==> config.mk <==
export PLATFORM = asap7
export DESIGN_NAME = io_tx_buffer
export DESIGN_NICKNAME = d
export VERILOG_FILES = /design/src/rtl/io_tx_buffer.sv
export SDC_FILE = /design/constraint.sdc
export NUM_CORES = 1
export LEC_CHECK = 0
export ABC_AREA = 1
export BUFFER_PORTS_ARGS = -buffer_cell BUFx2_ASAP7_75t_R
export CORE_ASPECT_RATIO = 2
export CORE_MARGIN = 3
export CORE_UTILIZATION = 43
export CORNER = WC
export CTS_CLUSTER_DIAMETER = 40
export DETAILED_ROUTE_END_ITERATION = 8
export PLACE_DENSITY = 0.67
export SYNTH_ARGS = -nofsm -noshare
export SYNTH_HDL_FRONTEND = slang
export SYNTH_SLANG_ARGS = --single-unit
export TNS_END_PERCENT = 100
==> constraint.sdc <==
# times in ps, capacitances in fF
create_clock -name clk_in -period 651 [get_ports clk_in]
set_input_delay 65.1 -clock clk_in [delete_from_list [all_inputs] [get_ports clk_in]]
set_output_delay 65.1 -clock clk_in [all_outputs]
set_load 1 [all_outputs]
==> src/rtl/io_tx_buffer.sv <==
// io_tx_buffer: snoops CPU writes to the I/O window, queues TX bytes written
// to 0x30000 in a small circular FIFO, drains them to the UART, and converts
// the program-stop write (0x30004) into a single halt pulse once the FIFO and
// the UART strobe are both idle.
// Optional feature macro: IO_TX_BYPASS_EN -- when defined, a TX write that
// finds the FIFO empty and the UART ready goes straight to the UART outputs.
module io_tx_buffer #(
  parameter int DEPTH_LOG2 = 3
) (
  input  logic        clk_in,
  input  logic        rst_in,
  input  logic        rdy_in,
  input  logic [31:0] cpu_a,
  input  logic [7:0]  cpu_dout,
  input  logic        cpu_wr,
  output logic        buf_full_out,
  output logic [7:0]  uart_data_out,
  output logic        uart_wr_out,
  input  logic        uart_full_in,
  output logic        halt_out,
  output logic        overflow_out
);

  localparam int DEPTH = 1 << DEPTH_LOG2;
  // Count values for "completely full" and "one slot left".
  localparam logic [DEPTH_LOG2:0] FULL_CNT   = {1'b1, {DEPTH_LOG2{1'b0}}};
  localparam logic [DEPTH_LOG2:0] ALMOST_CNT = {1'b0, {DEPTH_LOG2{1'b1}}};

  typedef enum logic [1:0] {
    ST_RUN,
    ST_DRAIN,
    ST_STOPPED
  } state_t;

  state_t                state_reg;
  logic [DEPTH_LOG2-1:0] head_reg;
  logic [DEPTH_LOG2-1:0] tail_reg;
  logic [DEPTH_LOG2:0]   count_reg;
  logic [DEPTH_LOG2:0]   count_next;
  logic [7:0]            mem [DEPTH];

  logic io_sel;
  logic tx_wr;
  logic stop_wr;
  logic fifo_empty;
  logic fifo_full;
  logic pop;
  logic push;
  logic bypass;
  logic drop;
  logic halt_now;

  // Only address bits [17:16] and [2] take part in the decode.
  logic unused_addr;
  assign unused_addr = ^{cpu_a[31:18], cpu_a[15:3], cpu_a[1:0]};

  // Bus decode and FIFO control; everything is qualified by rdy_in so a
  // frozen cycle produces no push, pop or state change.
  always_comb begin
    io_sel     = rdy_in && cpu_wr && (cpu_a[17:16] == 2'b11);
    tx_wr      = io_sel && !cpu_a[2] && (cpu_dout != 8'h00) && (state_reg == ST_RUN);
    stop_wr    = io_sel && cpu_a[2] && (state_reg == ST_RUN);
    fifo_empty = (count_reg == '0);
    fifo_full  = (count_reg == FULL_CNT);
    pop        = !fifo_empty && !uart_full_in && rdy_in;
`ifdef IO_TX_BYPASS_EN
    bypass     = tx_wr && fifo_empty && !uart_full_in;
`else
    bypass     = 1'b0;
`endif
    // A simultaneous pop frees the slot, so a full FIFO still accepts.
    push       = tx_wr && !bypass && (!fifo_full || pop);
    drop       = tx_wr && !bypass && fifo_full && !pop;
    // Halt waits for an empty FIFO and for the last strobe to have finished.
    halt_now   = rdy_in && (state_reg == ST_DRAIN) && fifo_empty && !uart_wr_out;
    count_next = count_reg + {{DEPTH_LOG2{1'b0}}, push} - {{DEPTH_LOG2{1'b0}}, pop};
  end

  // Pointers, count, UART outputs, sticky overflow and the stop state machine.
  always_ff @(posedge clk_in) begin
    if (!rst_in) begin
      state_reg     <= ST_RUN;
      head_reg      <= '0;
      tail_reg      <= '0;
      count_reg     <= '0;
      buf_full_out  <= 1'b0;
      uart_data_out <= 8'h00;
      uart_wr_out   <= 1'b0;
      halt_out      <= 1'b0;
      overflow_out  <= 1'b0;
    end else begin
      uart_wr_out  <= 1'b0;
      halt_out     <= 1'b0;
      count_reg    <= count_next;
      buf_full_out <= (count_next >= ALMOST_CNT);
      if (pop) begin
        uart_data_out <= mem[head_reg];
        uart_wr_out   <= 1'b1;
        head_reg      <= head_reg + 1'b1;
      end else if (bypass) begin
        uart_data_out <= cpu_dout;
        uart_wr_out   <= 1'b1;
      end
      if (push) begin
        tail_reg <= tail_reg + 1'b1;
      end
      if (drop) begin
        overflow_out <= 1'b1;
      end
      case (state_reg)
        ST_RUN: begin
          if (stop_wr) begin
            state_reg <= ST_DRAIN;
          end
        end
        ST_DRAIN: begin
          if (halt_now) begin
            halt_out  <= 1'b1;
            state_reg <= ST_STOPPED;
          end
        end
        default: begin
        end
      endcase
    end
  end

  // FIFO storage: write-only port here, read is registered into uart_data_out.
  always_ff @(posedge clk_in) begin
    if (push) begin
      mem[tail_reg] <= cpu_dout;
    end
  end

endmodule
==> asap7_excerpts/config.mk <==
# Some lines of asap7/config.mk
# The design's config.mk overrides what is set with ?=.
export DONT_USE_CELLS          = *x1p*_ASAP7* *xp*_ASAP7*
export DONT_USE_CELLS          += SDF* ICG*
export MIN_ROUTING_LAYER       ?= M2
export MIN_CLK_ROUTING_LAYER   ?= M4
export MAX_ROUTING_LAYER       ?= M7
==> asap7_excerpts/tech.lef <==
# Some lines of asap7/lef/asap7_tech_1x_201209.lef
LAYER M2
  TYPE ROUTING ;
  DIRECTION HORIZONTAL ;
  WIDTH 0.018 ;
  PITCH 0.045 0.036 ;
END M2
LAYER M3
  TYPE ROUTING ;
  DIRECTION VERTICAL ;
  PITCH 0.036 ;
  WIDTH 0.018 ;
END M3
LAYER M4
  TYPE ROUTING ;
  DIRECTION HORIZONTAL ;
  PITCH 0.048 ;
  WIDTH 0.024 ;
END M4
LAYER M5
  TYPE ROUTING ;
  DIRECTION VERTICAL ;
  PITCH 0.048 ;
  WIDTH 0.024 ;
END M5
LAYER M6
  TYPE ROUTING ;
  DIRECTION HORIZONTAL ;
  PITCH 0.064 ;
  WIDTH 0.032 ;
END M6
LAYER M7
  TYPE ROUTING ;
  DIRECTION VERTICAL ;
  PITCH 0.064 ;
  WIDTH 0.032 ;
  TYPE ROUTING ;
  DIRECTION VERTICAL ;
END M7
# Some lines of asap7/lef/asap7sc7p5t_28_R_1x_220121a.lef
SITE asap7sc7p5t
  CLASS CORE ;
  SIZE 0.054 BY 0.270 ;
END asap7sc7p5t
==> asap7_excerpts/setRC.tcl <==
# Some lines of asap7/setRC.tcl
# kohm/um and fF/um, for estimates until the routed wires are extracted.
set_layer_rc -layer M2 -resistance 4.62311E-02 -capacitance 1.84542E-01
set_layer_rc -layer M3 -resistance 3.63251E-02 -capacitance 1.53955E-01
set_layer_rc -layer M4 -resistance 2.03083E-02 -capacitance 1.89434E-01
set_layer_rc -layer M5 -resistance 1.93005E-02 -capacitance 1.71593E-01
set_layer_rc -layer M6 -resistance 1.18619E-02 -capacitance 1.76146E-01
set_layer_rc -layer M7 -resistance 1.25311E-02 -capacitance 1.47030E-01
set_wire_rc -signal -resistance 3.23151E-02 -capacitance 1.73323E-01
set_wire_rc -clock -resistance 5.13971E-02 -capacitance 1.44549E-01
==> asap7_excerpts/cells.lib <==
/* Excerpt of the cell library that the flow read, with its values unchanged. Cells: for some kinds
   of gate, the type with the most total area after synthesis. Some cells of the worst setup path
   after synthesis are included. Delay tables are given for some arcs of that path, cut to the rows
   and columns near its slews and loads. Where several tables fit an arc's edges, the slowest sets
   its delay; tables that set no delay on this path are left out. Further tables are examples, with
   their first few index points only. All files have the units and conditions of the first.
   Everything else is left out. */
/* asap7/lib/NLDM/asap7sc7p5t_AO_RVT_SS_nldm_211120.lib.gz */
library (asap7sc7p5t_AO_RVT_SS_nldm_211120) {
  delay_model : table_lookup;
  capacitive_load_unit (1,ff);
  leakage_power_unit : "1pW";
  time_unit : "1ps";
  voltage_unit : "1V";
  input_threshold_pct_fall : 50;
  input_threshold_pct_rise : 50;
  nom_temperature : 100;
  nom_voltage : 0.63;
  output_threshold_pct_fall : 50;
  output_threshold_pct_rise : 50;
  slew_lower_threshold_pct_fall : 10;
  slew_lower_threshold_pct_rise : 10;
  slew_upper_threshold_pct_fall : 90;
  slew_upper_threshold_pct_rise : 90;
  operating_conditions (PVT_0P63V_100C) {
    process : 1;
    temperature : 100;
    voltage : 0.63;
  }
  lu_table_template (delay_template_7x7_x1) {
    variable_1 : input_net_transition;
    variable_2 : total_output_net_capacitance;
  }
  power_lut_template (power_template_7x7_x1) {
    variable_1 : input_transition_time;
    variable_2 : total_output_net_capacitance;
  }
  cell (AOI21x1_ASAP7_75t_R) {
    area : 0.11664;
    leakage_power () {
      value : 1808.77;
    }
    pin (Y) {
      direction : output;
      function : "(!A1 * !B) + (!A2 * !B)";
      timing () {
        related_pin : "B";
        timing_sense : negative_unate;
        timing_type : combinational;
        when : "(A1 * !A2)";
        cell_rise (delay_template_7x7_x1) {
          index_1 ("10, 20, 40, 80");
          index_2 ("0.72, 1.44, 2.88, 5.76");
          values ( \
            "16.4854, 21.2389, 30.6509, 48.9096", \
            "19.4792, 24.1901, 33.5064, 51.896", \
            "24.5949, 30.3571, 39.7861, 58.305", \
            "31.1011, 38.696, 51.1951, 71.2068" \
          );
        }
      }
      internal_power () {
        related_pin : "B";
        when : "(!A1 * !A2)";
        rise_power (power_template_7x7_x1) {
          index_1 ("5, 10, 20");
          index_2 ("0.36, 0.72");
          values ( \
            "0.200652, 0.203109", \
            "0.197194, 0.198497", \
            "0.193203, 0.194486" \
          );
        }
      }
    }
    pin (A1) {
      direction : input;
      capacitance : 1.02945;
      rise_capacitance : 1.02081;
      fall_capacitance : 1.02945;
    }
    pin (A2) {
      direction : input;
      capacitance : 0.885352;
      rise_capacitance : 0.885352;
      fall_capacitance : 0.883103;
    }
    pin (B) {
      direction : input;
      capacitance : 1.06635;
      rise_capacitance : 1.06635;
      fall_capacitance : 1.06424;
    }
  }
}
/* asap7/lib/NLDM/asap7sc7p5t_INVBUF_RVT_SS_nldm_220122.lib.gz */
library (asap7sc7p5t_INVBUF_RVT_SS_nldm_211120) {
  lu_table_template (delay_template_7x7_x1) {
    variable_1 : input_net_transition;
    variable_2 : total_output_net_capacitance;
  }
  cell (INVx1_ASAP7_75t_R) {
    area : 0.04374;
    leakage_power () {
      value : 707.158;
    }
    pin (Y) {
      direction : output;
      function : "!A";
      timing () {
        related_pin : "A";
        timing_sense : negative_unate;
        timing_type : combinational;
        cell_fall (delay_template_7x7_x1) {
          index_1 ("20, 40, 80, 160");
          index_2 ("0.72, 1.44, 2.88");
          values ( \
            "13.3213, 17.2632, 24.2587", \
            "17.9629, 23.5335, 31.9242", \
            "24.2246, 32.2549, 44.0278", \
            "32.7812, 43.8698, 60.0924" \
          );
        }
      }
    }
    pin (A) {
      direction : input;
      capacitance : 0.578766;
      rise_capacitance : 0.578766;
      fall_capacitance : 0.578112;
    }
  }
}
/* asap7/lib/NLDM/asap7sc7p5t_OA_RVT_SS_nldm_211120.lib.gz */
library (asap7sc7p5t_OA_RVT_SS_nldm_211120) {
  lu_table_template (delay_template_7x7_x1) {
    variable_1 : input_net_transition;
    variable_2 : total_output_net_capacitance;
  }
  cell (OAI21x1_ASAP7_75t_R) {
    area : 0.11664;
    pin (Y) {
      direction : output;
      function : "(!A1 * !A2) + (!B)";
      timing () {
        related_pin : "A2";
        timing_sense : negative_unate;
        timing_type : combinational;
        cell_fall (delay_template_7x7_x1) {
          index_1 ("40, 80, 160");
          index_2 ("1.44, 2.88, 5.76");
          values ( \
            "22.7291, 29.7873, 42.5537", \
            "29.6402, 38.1555, 52.697", \
            "39.1273, 50.472, 68.7485" \
          );
        }
      }
    }
    pin (A1) {
      direction : input;
      capacitance : 1.02824;
      rise_capacitance : 1.02824;
      fall_capacitance : 1.01848;
    }
    pin (A2) {
      direction : input;
      capacitance : 0.874367;
      rise_capacitance : 0.874367;
      fall_capacitance : 0.872499;
    }
    pin (B) {
      direction : input;
      capacitance : 1.16756;
      rise_capacitance : 1.16664;
      fall_capacitance : 1.16756;
    }
  }
}
/* asap7/lib/NLDM/asap7sc7p5t_SEQ_RVT_SS_nldm_220123.lib */
library (asap7sc7p5t_SEQ_RVT_SS_nldm_220123) {
  lu_table_template (delay_template_7x7) {
    variable_1 : input_net_transition;
    variable_2 : total_output_net_capacitance;
  }
  power_lut_template (passive_power_template_7x1) {
    variable_1 : input_transition_time;
  }
  cell (DFFHQNx1_ASAP7_75t_R) {
    area : 0.2916;
    leakage_power () {
      value : 3148.24;
    }
    pin (QN) {
      direction : output;
      function : "IQN";
      timing () {
        related_pin : "CLK";
        timing_sense : non_unate;
        timing_type : rising_edge;
        cell_fall (delay_template_7x7) {
          index_1 ("5, 10");
          index_2 ("1.44, 2.88, 5.76");
          values ( \
            "77.2515, 90.3294, 109.369", \
            "79.0601, 92.1511, 111.196" \
          );
        }
      }
    }
    pin (CLK) {
      direction : input;
      capacitance : 0.446638;
      rise_capacitance : 0.446567;
      fall_capacitance : 0.446638;
      internal_power () {
        when : "(!D * !QN)";
        fall_power (passive_power_template_7x1) {
          index_1 ("5, 10, 20");
          values ( \
            "0.451302, 0.449199, 0.445102" \
          );
        }
      }
    }
    pin (D) {
      direction : input;
      capacitance : 0.524726;
      rise_capacitance : 0.524726;
      fall_capacitance : 0.518657;
    }
    ff (IQN,IQNN) {
      clocked_on : "CLK";
      next_state : "!D";
    }
  }
}
/* asap7/lib/NLDM/asap7sc7p5t_SIMPLE_RVT_SS_nldm_211120.lib.gz */
library (asap7sc7p5t_SIMPLE_RVT_SS_nldm_211120) {
  lu_table_template (delay_template_7x7_x1) {
    variable_1 : input_net_transition;
    variable_2 : total_output_net_capacitance;
  }
  cell (FAx1_ASAP7_75t_R) {
    area : 0.20412;
    pin (CON) {
      direction : output;
      function : "(!A * !B) + (!A * !CI) + (!B * !CI)";
      timing () {
        related_pin : "CI";
        timing_sense : negative_unate;
        timing_type : combinational;
        when : "(!A * B)";
        cell_rise (delay_template_7x7_x1) {
          index_1 ("20, 40");
          index_2 ("0.72, 1.44, 2.88");
          values ( \
            "32.0129, 41.5366, 60.1928", \
            "38.159, 47.5405, 66.3862" \
          );
        }
      }
    }
    pin (SN) {
      direction : output;
      function : "(A * B * !CI) + (A * !B * CI) + (!A * B * CI) + (!A * !B * !CI)";
    }
    pin (A) {
      direction : input;
      capacitance : 1.68142;
      rise_capacitance : 1.68142;
      fall_capacitance : 1.67812;
    }
    pin (B) {
      direction : input;
      capacitance : 1.83977;
      rise_capacitance : 1.83875;
      fall_capacitance : 1.83977;
    }
    pin (CI) {
      direction : input;
      capacitance : 1.3961;
      rise_capacitance : 1.3915;
      fall_capacitance : 1.3961;
    }
  }
  cell (NAND3x2_ASAP7_75t_R) {
    area : 0.2916;
    pin (Y) {
      direction : output;
      function : "(!A) + (!B) + (!C)";
      timing () {
        related_pin : "C";
        timing_sense : negative_unate;
        timing_type : combinational;
        cell_rise (delay_template_7x7_x1) {
          index_1 ("20, 40, 80, 160");
          index_2 ("1.44, 2.88");
          values ( \
            "25.965, 31.021", \
            "33.4633, 38.3905", \
            "45.6562, 52.0492", \
            "62.8309, 71.5153" \
          );
        }
      }
    }
    pin (A) {
      direction : input;
      capacitance : 2.46724;
      rise_capacitance : 2.46419;
      fall_capacitance : 2.46724;
    }
    pin (B) {
      direction : input;
      capacitance : 2.40927;
      rise_capacitance : 2.40927;
      fall_capacitance : 2.32231;
    }
    pin (C) {
      direction : input;
      capacitance : 2.20627;
      rise_capacitance : 2.20627;
      fall_capacitance : 2.10353;
    }
  }
  cell (NOR2x1_ASAP7_75t_R) {
    area : 0.08748;
    leakage_power () {
      value : 1352.53;
    }
    pin (Y) {
      direction : output;
      function : "(!A * !B)";
    }
    pin (A) {
      direction : input;
      capacitance : 0.940205;
      rise_capacitance : 0.913092;
      fall_capacitance : 0.940205;
    }
    pin (B) {
      direction : input;
      capacitance : 0.955654;
      rise_capacitance : 0.955654;
      fall_capacitance : 0.953931;
    }
  }
  cell (XOR2x2_ASAP7_75t_R) {
    area : 0.16038;
    pin (Y) {
      direction : output;
      function : "(A * !B) + (!A * B)";
      timing () {
        related_pin : "B";
        timing_sense : negative_unate;
        timing_type : combinational;
        when : "A";
        cell_fall (delay_template_7x7_x1) {
          index_1 ("40, 80, 160");
          index_2 ("1.44, 2.88");
          values ( \
            "47.7712, 52.3028", \
            "54.2349, 58.7731", \
            "63.1354, 67.7019" \
          );
        }
      }
    }
    pin (A) {
      direction : input;
      capacitance : 0.847255;
      rise_capacitance : 0.783507;
      fall_capacitance : 0.847255;
    }
    pin (B) {
      direction : input;
      capacitance : 0.901156;
      rise_capacitance : 0.901156;
      fall_capacitance : 0.893152;
    }
  }
}
==> Cells and area after synthesis, for the excerpt's cell types <==
{ "synth_cells_by_type": {"columns": ["cell_type", "count", "total_area_um2"], "rows": [
  ["DFFHQNx1", 88, 25.661],
  ["AOI21x1", 41, 4.782],
  ["NOR2x1", 49, 4.287],
  ["INVx1", 67, 2.931],
  ["OAI21x1", 24, 2.799],
  ["XOR2x2", 3, 0.481],
  ["NAND3x2", 1, 0.292],
  ["FAx1", 1, 0.204],
  ["types not in the excerpt (24)", 213, 22.803],
  ["total", 487, 64.239]
]} }

==> Cell delays on the worst setup path before layout <==
No wires, ideal clock.
{ "synth_path_start": {"kind": "reg2reg", "launch_clk_at_ps": 0.0} }
{ "synth_arcs": {"columns": ["cell_type", "arc", "edges", "input_slew_ps", "output_load_fF", "arc_delay_ps", "t_out_ps"], "rows": [
  ["DFFHQNx1", "CLK -> QN", "rise -> fall", 0.0, 4.33, 98.1, 98.1],
  ["NAND3x2", "C -> Y", "fall -> rise", 68.4, 2.79, 47.7, 145.8],
  ["OAI21x1", "A2 -> Y", "rise -> fall", 50.8, 4.29, 38.6, 184.3],
  ["AOI21x1", "B -> Y", "fall -> rise", 51.3, 3.34, 46.0, 230.4],
  ["INVx1", "A -> Y", "rise -> fall", 63.9, 2.10, 33.5, 263.9],
  ["AOI21x1", "A1 -> Y", "fall -> rise", 35.9, 2.56, 33.9, 297.7],
  ["INVx1", "A -> Y", "rise -> fall", 59.5, 1.40, 27.4, 325.1],
  ["FAx1", "CI -> CON", "fall -> rise", 28.5, 0.90, 37.0, 362.1],
  ["XOR2x2", "B -> Y", "rise -> fall", 63.1, 2.02, 53.3, 415.4],
  ["AOI21x1", "B -> Y", "fall -> rise", 22.0, 1.12, 22.7, 438.1],
  ["NAND3x1", "C -> Y", "rise -> fall", 31.1, 1.17, 20.6, 458.6],
  ["OAI21x1", "B -> Y", "fall -> rise", 24.5, 0.52, 13.2, 471.9]
]} }
{ "synth_path_end": {"t_arrival_ps": 471.9, "required_time_ps": 621.0, "setup_slack_ps": 149.2} }

==> reports/results.txt <==
Number of remaining DRC errors = 0
Primary FF master, synth = DFFHQNx1
Register area share after synthesis = 0.399
Port Buffers = 27
CTS H-tree lvls = 3
GRT Util Overall = 0.0446
CP Capture Type = flip-flop
Yosys warning count = 1
Max Clk Rate = 1800 MHz
Final net count = 546
Critical Path RT = 723 ps
Final min period = 555 ps
Crit-path max FO = 7
Hold WS = 18.5 ps
Max incr delay on CP = 116 ps
Gr ovfl total = 0
Critical path arrival = 627 ps
Clock skew = 5.95 ps
Post-synthesis cell area = 64.2 um2
Io pins = 57
Synth Instances = 487
Area leader, netlist = DFFHQNx1
Clock sink total = 88
Place WS = 94.7 ps
Worst min path class = in -> reg
Max-slew violations = 0
Power Density = 4490 nW/um2
Post-CTS Setup Bufs = 0
Placement Rows = 63
Post-synth cell types = 32
Largest register FFs = 64
Setup TNS Final = 0 ps
Average size of a mapped cell = 0.132 um2
Crit-path most repeated cell = AOI21x1
Final worst slack = 96.2 ps
Worst-case clock buffer depth = 2
Area growth syn-to-layout = 6.11%
CP startpoint kind = flip-flop
CP bufs+invs = 2
GRT M4 Usage = 0.0112
Synth top area share = 0.399
RSZ-0062 raised after global routing = false
Initial Utilization = 0.440
Synth top area cells = DFFHQNx1 40%, AOI21x1 7.4%, AO21x1 6.9%, NOR2x1 6.7%, INVx1 4.6%
Root Buffer = BUFx4
Die extent in x = 14.6 um
Post-CTS sizing = 0
Post-synth ARST share = 0
Final hold viol count = 0
Chip Height = 23.3 um
Max_cap viols = 0
Slew @ Worst Pin = 269 ps
N_diodes = 0
Max IR drop VDD = 1.72 mV
Setup Viol. Count Final = 0
Status = finished, final reports clean
Gpl congestion = 0.540
Initial drt markers = 77
M2 GRT Util = 0.0881
Final wirelength = 1.22 mm
Crit Path Class = reg -> reg
GRT Max-Usage Layer = M3
Synth cell count leaders = 88 x DFFHQNx1, 67 x INVx1, 51 x AO21x1
Share of layout cells above drive strength 1 = 0.185
Worst-Skew Late Latency = 93 ps
Synth Net Count = 533
DRT antenna net count = 0
Drt wl/cell = 1.93 um
Critical path's slowest cell = DFFHQNx1
Clock transition at path regs = 37 ps
Final worst-path cycle share = 0.852
Most frequent cell after synthesis = DFFHQNx1
Post-synthesis register bit count = 88
Vias in the first global route = 3819
Lkg Pwr = 841 nW
Largest net degree at the start of global routing = 27
Total CTS buffers = 9
First-pass GRT wire length = 1.93 mm
Critical-path cell list = NAND3x2 > OAI21x1 > AOI21x1 > INVx1 > AOI21x1 > INVx1 > FAx1 > XOR2x2 > AOI21x1 > NAND3x1 > OAI21x1
Floorplan core area = 146 um2
Worst path top cell family by delay = compound AO/OA/AOI/OAI gates
Via density = 6.19
DR pass1 iterations = 4
DR vias = 3897
Detailed placement HPWL = 923 um
Routing usage on M3 = 0.0983
Die ar. = 341 um2
Final Util = 0.467
CTS tree = built
Cts hold-fix bufs = 0
Slew HR = 0.160
kinds of logic (layout without fill, tap and decap cells):
| group | after synthesis | after routing | share of synthesized area |
|---|---|---|---|
| compound gates | 148 | 148 | 0.256 |
| simple gates | 140 | 140 | 0.212 |
| buf+inv | 107 | 124 | 0.122 |
| flops | 88 | 88 | 0.399 |
| xor+xnor | 3 | 3 | 0.00749 |
| fa+ha+maj | 1 | 1 | 0.00318 |
worst min-delay path, stage by stage:
cell and delay [ps]:
BUFx2 36, NOR2x1 21, AOI21x1 13
metrics by stage:
| stage | total power, mW | std cells | area (um2) |
|---|---|---|---|
| 6_report | 0.306 | 630 | 68.2 |
| 2_1_floorplan | 0.215 | 487 | 64.2 |
| 3_3_place_gp | 0.225 | 615 | 66.1 |
| 4_1_cts | 0.308 | 630 | 68.2 |
| 5_1_grt | 0.316 | 630 | 68.2 |
| 3_5_place_dp | 0.227 | 615 | 66.1 |
worst paths after layout:
kind | from | cells after the start | to | slack [ps]
worst max-delay path | count_reg[1]$_SDFF_PN0_ | 11 | buf_full_out$_SDFF_PN0_ | 96
worst min-delay path | cpu_dout[2] | 3 | mem[5][2]$_DFFE_PP_ | 19
worst max register to register | count_reg[1]$_SDFF_PN0_ | 11 | buf_full_out$_SDFF_PN0_ | 96
worst min register to register | mem[1][4]$_DFFE_PP_ | 1 | mem[1][4]$_DFFE_PP_ | 76
area by class of cell:
| cell class | count | area [um2] |
|---|---|---|
| Clock buffer | 15 | 2.01 |
| Fill cell | 778 | 77.9 |
| Inverter | 69 | 3.08 |
| Multi-Input combinational cell | 292 | 30.7 |
| Sequential cell | 88 | 25.7 |
| Tap cell | 126 | 3.67 |
| Timing Repair Buffer | 40 | 3.00 |
per-layer routing:
metal,wire [um],share of wire
M2,445,0.37
M3,647,0.53
M4,87,0.072
M5,34,0.028
M6,0,0
M7,0,0
cells in the final DEF, fill, tap and decap left out, drive strengths merged:
cell type / netlist / layout
OAI21: 24 / 24
OA211: 9 / 9
AO221: 8 / 8
AOI211: 9 / 9
AND4: 9 / 9
BUF: 38 / 55
AND5: 1 / 1
OA21: 6 / 6
AOI21: 41 / 41
NAND3: 4 / 4
INV: 69 / 69
NAND2: 37 / 37
AND3: 13 / 13
FA: 1 / 1
OR4: 1 / 1
XOR2: 3 / 3
AND2: 6 / 6
NOR2: 54 / 54
AO21: 51 / 51
OR3: 15 / 15
DFFHQN: 88 / 88
where the power goes:
group | internal [mW] | total, mW | leakage (nW) | switching [mW]
registers | 0.144 | 0.151 | 253 | 0.00721
logic | 0.0309 | 0.0691 | 551 | 0.0376
clock network | 0.0457 | 0.0856 | 37.0 | 0.0398
total | 0.220 | 0.306 | 841 | 0.0847
Note: power is estimated with default switching activity, not from simulation.
